## config.mk

```make
export PLATFORM = ihp-sg13g2
export DESIGN_NAME = hub75_scan_ctrl
export DESIGN_NICKNAME = d
export VERILOG_FILES = /design/src/rtl/hub75_scan_ctrl_pkg.sv /design/src/rtl/hub75_scan_ctrl_bcm_timer.sv /design/src/rtl/hub75_scan_ctrl.sv
export SDC_FILE = /design/constraint.sdc
export NUM_CORES = 1
export LEC_CHECK = 0
export CORE_UTILIZATION = 57
export CTS_BUF_LIST = sg13g2_buf_8
export DETAILED_ROUTE_END_ITERATION = 12
export DONT_BUFFER_PORTS = 1
export GPL_TIMING_DRIVEN = 1
export PLACE_DENSITY = 0.88
export SETUP_SLACK_MARGIN = 0.1
export SYNTH_ARGS = -nofsm -noshare
export SYNTH_HDL_FRONTEND = slang
export SYNTH_SLANG_ARGS = --single-unit
```

## constraint.sdc

```tcl
create_clock -name clk -period 1.1 [get_ports clk]
set_input_delay 0.22 -clock clk [delete_from_list [all_inputs] [get_ports clk]]
set_output_delay 0.22 -clock clk [all_outputs]
set_load 0.03 [all_outputs]
```

## src/rtl/hub75_scan_ctrl_pkg.sv

```systemverilog
// Shared definitions for the HUB75 scan controller: FSM state encoding and
// an elaboration-time clog2 helper.
package hub75_scan_ctrl_pkg;

    typedef enum logic [2:0] {
        ST_IDLE    = 3'd0,
        ST_FETCH   = 3'd1,
        ST_SHIFT   = 3'd2,
        ST_BLANK   = 3'd3,
        ST_LATCH   = 3'd4,
        ST_DISPLAY = 3'd5
    } scan_state_t;

    function automatic int clog2(input int value);
        int result;
        result = 0;
        for (int i = 0; i < 31; i++) begin
            if ((32'sd1 << i) < value) result = i + 1;
        end
        return result;
    endfunction

endpackage

```

## src/rtl/hub75_scan_ctrl_bcm_timer.sv

```systemverilog
// BCM display timer: loads ON_BASE<<plane, counts down, and flags the final
// display cycle so the scan FSM can leave DISPLAY on time.
module hub75_scan_ctrl_bcm_timer
    import hub75_scan_ctrl_pkg::*;
#(
    parameter int ON_BASE = 8,
    parameter int PLANES  = 4
) (
    input  logic                       clk,
    input  logic                       rst,
    input  logic                       load,
    input  logic [clog2(PLANES)-1:0]   plane,
    output logic                       done
);

    localparam int CNT_W = clog2(ON_BASE << (PLANES - 1)) + 1;

    logic [CNT_W-1:0] cnt;

    always_ff @(posedge clk) begin
        if (rst) begin
            cnt <= '0;
        end else if (load) begin
            cnt <= CNT_W'(ON_BASE << plane);
        end else if (cnt != '0) begin
            cnt <= cnt - CNT_W'(1);
        end
    end

    assign done = (cnt == CNT_W'(1));

endmodule

```

## src/rtl/hub75_scan_ctrl.sv

```systemverilog
// HUB75 panel scan sequencer: fetches and shifts one row per BCM plane,
// blanks, latches, then displays for a binary-weighted interval.
module hub75_scan_ctrl
    import hub75_scan_ctrl_pkg::*;
#(
    parameter int COLS      = 64,
    parameter int ROW_AW    = 4,
    parameter int PLANES    = 4,
    parameter int ON_BASE   = 8,
    parameter int BLANK_CYC = 2
) (
    input  logic                                          clk,
    input  logic                                          rst,
    input  logic                                          en,
    output logic [clog2(PLANES)+ROW_AW+clog2(COLS)-1:0]   rd_addr,
    input  logic [5:0]                                    rd_data,
    output logic [5:0]                                    rgb,
    output logic                                          sclk,
    output logic                                          lat,
    output logic                                          oe_n,
    output logic [ROW_AW-1:0]                             row,
    output logic                                          frame_start
);

    localparam int PLANE_W = clog2(PLANES);
    localparam int COL_W   = clog2(COLS);
    localparam int BLK_W   = clog2(BLANK_CYC) + 1;

    localparam logic [COL_W-1:0]   COL_LAST   = COL_W'(COLS - 1);
    localparam logic [BLK_W-1:0]   BLANK_LAST = BLK_W'(BLANK_CYC - 1);
    localparam logic [PLANE_W-1:0] PLANE_LAST = PLANE_W'(PLANES - 1);

    scan_state_t        state;
    logic [PLANE_W-1:0] plane;
    logic [ROW_AW-1:0]  row_cnt;
    logic [COL_W-1:0]   col;
    logic               phase_b;
    logic [BLK_W-1:0]   blank_cnt;
    logic               disp_done;

    logic               plane_wrap;
    logic [PLANE_W-1:0] next_plane;
    logic [ROW_AW-1:0]  next_row;
    logic [COL_W-1:0]   col_next;

    always_comb begin
        plane_wrap = (plane == PLANE_LAST);
        next_plane = plane_wrap ? '0 : plane + PLANE_W'(1);
        next_row   = plane_wrap ? row_cnt + ROW_AW'(1) : row_cnt;
        col_next   = col + COL_W'(1);
    end

    hub75_scan_ctrl_bcm_timer #(
        .ON_BASE (ON_BASE),
        .PLANES  (PLANES)
    ) bcm_timer (
        .clk   (clk),
        .rst   (rst),
        .load  (state == ST_LATCH),
        .plane (plane),
        .done  (disp_done)
    );

    // NOTE: every state and output register is assigned with <= so all of them
    // update together from the same pre-edge values.
    always_ff @(posedge clk) begin
        if (rst) begin
            state       <= ST_IDLE;
            plane       <= '0;
            row_cnt     <= '0;
            col         <= '0;
            phase_b     <= 1'b0;
            blank_cnt   <= '0;
            rd_addr     <= '0;
            rgb         <= '0;
            sclk        <= 1'b0;
            lat         <= 1'b0;
            oe_n        <= 1'b1;
            row         <= '0;
            frame_start <= 1'b0;
        end else begin
            frame_start <= 1'b0;
            case (state)
                ST_IDLE: begin
                    if (en) begin
                        plane       <= '0;
                        row_cnt     <= '0;
                        col         <= '0;
                        rd_addr     <= '0;
                        frame_start <= 1'b1;
                        state       <= ST_FETCH;
                    end
                end

                ST_FETCH: begin
                    phase_b <= 1'b0;
                    state   <= ST_SHIFT;
                end

                ST_SHIFT: begin
                    if (!phase_b) begin
                        // Capture data for this column and request the next one
                        // so it returns in time for the following phase A.
                        rgb     <= rd_data;
                        sclk    <= 1'b1;
                        phase_b <= 1'b1;
                        if (col != COL_LAST) rd_addr <= {plane, row_cnt, col_next};
                    end else begin
                        sclk    <= 1'b0;
                        phase_b <= 1'b0;
                        if (col == COL_LAST) begin
                            col       <= '0;
                            blank_cnt <= '0;
                            if (plane == '0) row <= row_cnt;
                            state     <= ST_BLANK;
                        end else begin
                            col <= col_next;
                        end
                    end
                end

                ST_BLANK: begin
                    if (blank_cnt == BLANK_LAST) begin
                        lat   <= 1'b1;
                        state <= ST_LATCH;
                    end else begin
                        blank_cnt <= blank_cnt + BLK_W'(1);
                    end
                end

                ST_LATCH: begin
                    lat   <= 1'b0;
                    oe_n  <= 1'b0;
                    state <= ST_DISPLAY;
                end

                ST_DISPLAY: begin
                    if (disp_done) begin
                        oe_n    <= 1'b1;
                        plane   <= next_plane;
                        row_cnt <= next_row;
                        if (en) begin
                            rd_addr     <= {next_plane, next_row, {COL_W{1'b0}}};
                            frame_start <= (next_plane == '0) && (next_row == '0);
                            state       <= ST_FETCH;
                        end else begin
                            state <= ST_IDLE;
                        end
                    end
                end

                default: state <= ST_IDLE;
            endcase
        end
    end

endmodule

```

-- Yosys cells after proc, flatten, opt, wreduce, memory -nomap -nowiden
Cells that the tools add are included.
- shifts and indexed selects: 1
- add/sub/neg operators: 5
- reductions and logical operators: 23
- muxes and demuxes: 41
- bitwise logic cells: 1
- equality and inequality tests: 19
- operators by type and width (operator ; number):
    $mux 12 ; 5
    $pmux 12 s3 ; 1
    $mux 6 ; 3
    $pmux 3 s6 ; 1
    $ne 2x2->1 const B ; 8
    $mux 3 ; 5
    $mux 7 ; 2
    $reduce_bool 2->1 ; 7
    $mux 2 ; 6
    $mux 4 ; 3
    $pmux 6 s2 ; 1
    $pmux 1 s2 ; 4
    $pmux 2 s2 ; 2
    $pmux 4 s2 ; 1
    $reduce_and 4->1 ; 2
    $eq 7x1->1 const B ; 1
    $mux 1 ; 7
    $reduce_bool 7->1 ; 1
    $shl 4x2->7 const A ; 1
    $sub 7x1->7 const B ; 1
    $add 6x1->6 const B ; 1
    $eq 3x2->1 const B ; 2
    $eq 3x3->1 const B ; 2
    $eq 6x6->1 const B ; 1
    other kinds (17) ; 22
- bits of input ports: 9
- output and inout bits: 26
- word-level logic and storage cells: 104
- register bits after elaboration: 51

-- Depth between registers and ports, before layout
- word-level depth: 7
- depth in mapped cells: 7
- gate-level depth less buffers: 5

-- Hierarchy
A second synthesis with hierarchy kept.
- cell total of the unflattened synthesis: 322
- area, all modules: 5043.7 µm²
- modules (own cells, without submodules) (module ; times used ; area each (µm²) ; cells each ; seq. area each (µm²)):
    hub75_scan_ctrl ; 1 ; 4287.0 ; 272 ; 2155.5
    hub75_scan_ctrl_bcm_timer ; 1 ; 756.6 ; 50 ; 342.9

-- Worst setup path after synthesis
No wires, ideal clock.
- path kind: register to register
- start point: reg bcm_timer.cnt[6]
- end point: reg rd_addr[4]
- library setup time: 0.122 ns
- cell stages (with the launch flop): 6
- data arrival time: 1.056 ns
- required time: 0.978 ns
- buffers on the path: 0
- setup slack: -0.078 ns
- clock period less this slack: 1.178 ns
- cell sequence: dfrbpq_1 or4_1 nor3_2 a21oi_2 nor2_2 mux2_1
- longest elaborated chain between the ends: 3
- ends and longest elaborated chain (element ; RTL line ; source):
    from (decl) ; hub75_scan_ctrl_bcm_timer.sv:18 ; logic [CNT_W-1:0] cnt;
    from (signal assigned) ; hub75_scan_ctrl_bcm_timer.sv:24 ; cnt <= CNT_W'(ON_BASE << plane);
    from (signal assigned) ; hub75_scan_ctrl_bcm_timer.sv:26 ; cnt <= cnt - CNT_W'(1);
    $eq 7x1->1 ; hub75_scan_ctrl_bcm_timer.sv:30 ; assign done = (cnt == CNT_W'(1));
    $ne 2x1->1 (no source line) ; -- ;
    $reduce_and 6->1 (no source line) ; -- ;
    to (signal assigned) ; hub75_scan_ctrl.sv:107 ; if (col != COL_LAST) rd_addr <= {plane, row_cnt, col_next};
    to (signal assigned) ; hub75_scan_ctrl.sv:143 ; rd_addr <= {next_plane, next_row, {COL_W{1'b0}}};
    to (decl) ; hub75_scan_ctrl.sv:15 ; output logic [clog2(PLANES)+ROW_AW+clog2(COLS)-1:0] rd_addr,
Every way passes these cells.
A chain may end at the register's enable or synchronous reset.

-- Worst setup path after layout
- start point: reg state[2]
- end point: reg row_cnt[0]
- longest elaborated chain between the ends: 3
- elaborated cells on any way between the ends: 7
- those cells by class: eq/ne (3); mux (1); reduce/logical (3)
- ends and longest elaborated chain (element ; RTL line ; source):
    from (decl) ; hub75_scan_ctrl.sv:33 ; scan_state_t state;
    from (signal assigned) ; hub75_scan_ctrl.sv:68 ; state <= ST_IDLE;
    from (signal assigned) ; hub75_scan_ctrl.sv:91 ; state <= ST_FETCH;
    from (signal assigned) ; hub75_scan_ctrl.sv:97 ; state <= ST_SHIFT;
    $eq 3x3->1 or $logic_not 3->1 (tied branches) ; hub75_scan_ctrl.sv:83 ; case (state)
    $ne 2x1->1 (no source line) (tied with other cells) ; -- ;
    $reduce_and 3->1 (no source line) ; -- ;
    to (signal assigned) ; hub75_scan_ctrl.sv:141 ; row_cnt <= next_row;
    to (decl) ; hub75_scan_ctrl.sv:35 ; logic [ROW_AW-1:0] row_cnt;
Several ways; a longest one is shown, not always the timed one.

==> summary.md <==
| Metric | Value |
|---|---|
| Seq/Total Area, Yosys | 0.497 |
| Most common cell after layout, fill and taps aside | tiehi |
| Outcome | finished with violations |
| Final hold vios | 0 |
| CP Max Fanout | 5 |
| CP delay by family, top | simple AND/OR/NAND/NOR gates |
| H-tree depth | 3 |
| Max-fanout violation count | 0 |
| Clock buffer depth | 2 |
| Cell count after placement | 407 |
| CTS tree | done |
| CP max stage delay | 0.20 ns |
| Ys Warns | 1 |
| Critical Path Most Common Cell | buf_1 |
| Total CTS buffers | 9 |
| Initial DRC Count | 232 |
| Kind of critical path | flop to flop |
| HP Class | input pin to flop |
| Register bit count reported by yosys | 51 |
| Syn Inst Count | 312 |
| Rows | 24 |
| Metal2 wire length | 6.29 mm |
| Final Max Slew Viols | 0 |
| Total number of vias | 2848 |
| Crit path cell chain | buf_1 -> buf_8 -> buf_1 -> nor3_1 -> nand2_1 -> o21ai_1 -> nor2_2 -> a221oi_1 |
| Worst-margin pin slew | 0.213 ns |
| Die Height | 129 microns |
| CP Data Required Time | 1.12 ns |
| Clk sinks | 51 |
| Antenna violations before repair | 0 |
| Critical path origin | state[2]$_SDFFE_PP0P_ |
| N_diodes | 0 |
| Worst-path clk slew | 0.03 ns |
| Critical Path End Type | flop |
| Gpl congestion | 0.504 |
| Post-synth top area share | 0.497 |
| First-pass GRT wire length | 16.1 mm |
| Crit path buf inv count | 3 |
| Period Utilization, post-route | 1.15 |
| Final setup vio count | 35 |
| Layout Area Growth over Synthesis | 33.1% |
| Slew margin rel. | 0.915 |
| Metal4 routed WL | 890 microns |
| Final ANT Viol Nets | 0 |
| Crit path max-delay cell type | dfrbpq_2 |
| Cell taking the most area after synthesis | dfrbpq_1 |
| Final Core Density | 0.788 |
| Tap Count | 0 |
| Share of cells above drive strength 1 | 0.279 |
| Peak supply drop | 14.9 mV |
| Worst reg2reg startpoint | state[2]$_SDFFE_PP0P_ |
| Die footprint | 16600 sq um |
| P_leak | 164 nW |
| Min-Delay Startpoint | rst |
| Final std cells w/o fill | 444 |
| DIE WIDTH | 129 microns |
| CTS root buffer | buf_8 |
| Wire per inst | 26.7 microns |
| Yosys cell types | 36 |
| Final Critical Period | 1.27 ns |
| Fin nets | 448 |
| PortBufs | 0 |
| WL final | 11.9 mm |
| RSZ-0062 raised after global routing | true |
| Fillers | 310 |
| Metal3 wire length | 4.69 mm |
| Core footprint | 8490 sq um |
| Total grt overflow | 0 |
| CTS hold repair buffers | 0 |
| Cell area power density | 856 nW/um^2 |
| DR DRC count | 0 |
| Post-DP HPWL | 7.11 mm |
| CP Launch Type | flop |
| Synth top area cells | dfrbpq_1 50%, nand2_1 5.6%, a21oi_1 5.6% |
| Detailed Routing Iterations Pass 1 | 4 |
| Most frequent cells in the layout | 51 x tiehi, 45 x buf_1, 42 x dfrbpq_1 |
| Worst setup margin | -0.168 ns |
| Failing checks | setup timing |
| Layout Skew | 0.00586 ns |
| Boundary Pins | 35 |
| Post-synthesis cell area | 5020 sq um |
| Total GRT Usage | 0.0865 |
| Vias in the first global route | 2578 |
| Max Clock Freq | 0.789 GHz |
| Largest net degree at the start of global routing | 55 |
| Worst-skew pair later-pin latency | 0.18 ns |
| Critical path arrival | 1.29 ns |
| Avg Inst Size Synth | 16.1 sq um |
| Vias/cell | 6.41 |
| MaxCap Viol Count | 0 |
| Starting Density | 0.592 |
-- kinds of logic after synthesis --
logic type,synth area share
and+or+nand+nor,0.279
AOI/OAI and AO/OA,0.134
DFF,0.497
buffers and inverters,0.0455
muxes,0.0253
xor gates and xnor gates,0.0173
other,0.00144
-- cells in the mapped netlist --
| cell | number |
|---|---|
| and4_1 | 3 |
| buf_2 | 3 |
| dfrbpq_1 | 51 |
| buf_4 | 4 |
| a22oi_1 | 3 |
| or2_1 | 1 |
| a221oi_1 | 8 |
| xnor2_1 | 4 |
| nor2b_1 | 10 |
| and2_1 | 8 |
| buf_8 | 1 |
| nand3_1 | 10 |
| nor3_1 | 20 |
| nor2_1 | 23 |
| nor3_2 | 1 |
| nor2_2 | 2 |
| nand2_2 | 1 |
| or3_1 | 2 |
| nand2_1 | 39 |
| tiehi | 1 |
| a21oi_1 | 31 |
| a21o_1 | 4 |
| or4_2 | 1 |
| nand2b_1 | 13 |
| xor2_1 | 2 |
| buf_1 | 9 |
| a21oi_2 | 2 |
| and3_1 | 2 |
| or4_1 | 2 |
| mux2_1 | 7 |
| inv_1 | 10 |
| nand3b_1 | 3 |
| nor4_1 | 2 |
| o21ai_1 | 18 |
| nor4_2 | 2 |
| nand4_1 | 9 |
-- what timing repair did --
action / CTS / global route
gates resized for setup: 43 / 63
endpoints found under the setup margin: 39 / 50
setup buffers: 14 / 7
pin swaps: 32 / 29
-- power by group --
group | internal (W) | switching [W]
clock | 0.000622 | 0.000500
sequential | 0.00276 | 0.000168
combinational | 0.000784 | 0.000893
total | 0.00416 | 0.00156
-- stage by stage --
| stage | TNS, ns | power, W | worst slack (ns) | cell area, sq um | hold WS [ns] |
|---|---|---|---|---|---|
| 3_5_place_dp | -0.500 | 0.00403 | -0.0604 | 5720 | 0.286 |
| 5_1_grt | -5.31 | 0.00591 | -0.232 | 6690 | 0.109 |
| 6_report | -2.99 | 0.00572 | -0.168 | 6690 | 0.0983 |
| 4_1_cts | -0.465 | 0.00531 | -0.0751 | 6260 | 0.109 |
| 3_3_place_gp | -0.0365 | 0.00399 | -0.0206 | 5720 | 0.282 |
| 2_1_floorplan | -0.302 | 0.00370 | -0.0664 | 5420 | 0.270 |
-- flip-flops by register name (all words and copies together), names as in the netlist, 2 cells and up --
| name | cells |
|---|---|
| row | 4 |
| rgb | 6 |
| state | 3 |
| row_cnt | 4 |
| bcm_timer.cnt | 7 |
| rd_addr | 12 |
| plane | 2 |
| blank_cnt | 2 |
| col | 6 |
-- path summary, 6_finish.rpt --
path,end,slack [ns],depth (start not counted)
worst max-delay path,row_cnt[0]$_SDFFE_PP0P_,-0.17,8
worst min-delay path,rgb[5]$_SDFFE_PP0P_,0.1,1
worst max register to register,row_cnt[0]$_SDFFE_PP0P_,-0.17,8
worst min register to register,blank_cnt[1]$_SDFFE_PP0P_,0.31,1
-- area by class of cell --
| cell class | count | area [sq um] | area share |
|---|---|---|---|
| multi-input combinational | 233 | 2580 | 0.386 |
| sequential | 51 | 2510 | 0.376 |
| timing repair buffer | 83 | 916 | 0.137 |
| tie | 51 | 370 | 0.0553 |
| clock buffer | 9 | 212 | 0.0317 |
| inverter | 10 | 54.4 | 0.00814 |
| clock inverter | 7 | 38.1 | 0.00570 |
-- routing by layer --
metal | vias up | GRT usage | part of all wire
Metal3 | 165 | 0.124 | 0.40
Metal1 | 1352 | - | -
Metal2 | 1331 | 0.233 | 0.53
Metal4 | 0 | 0.00144 | 0.075
Metal5 | - | 0 | 0
Power figures use the tool's default switching activity.
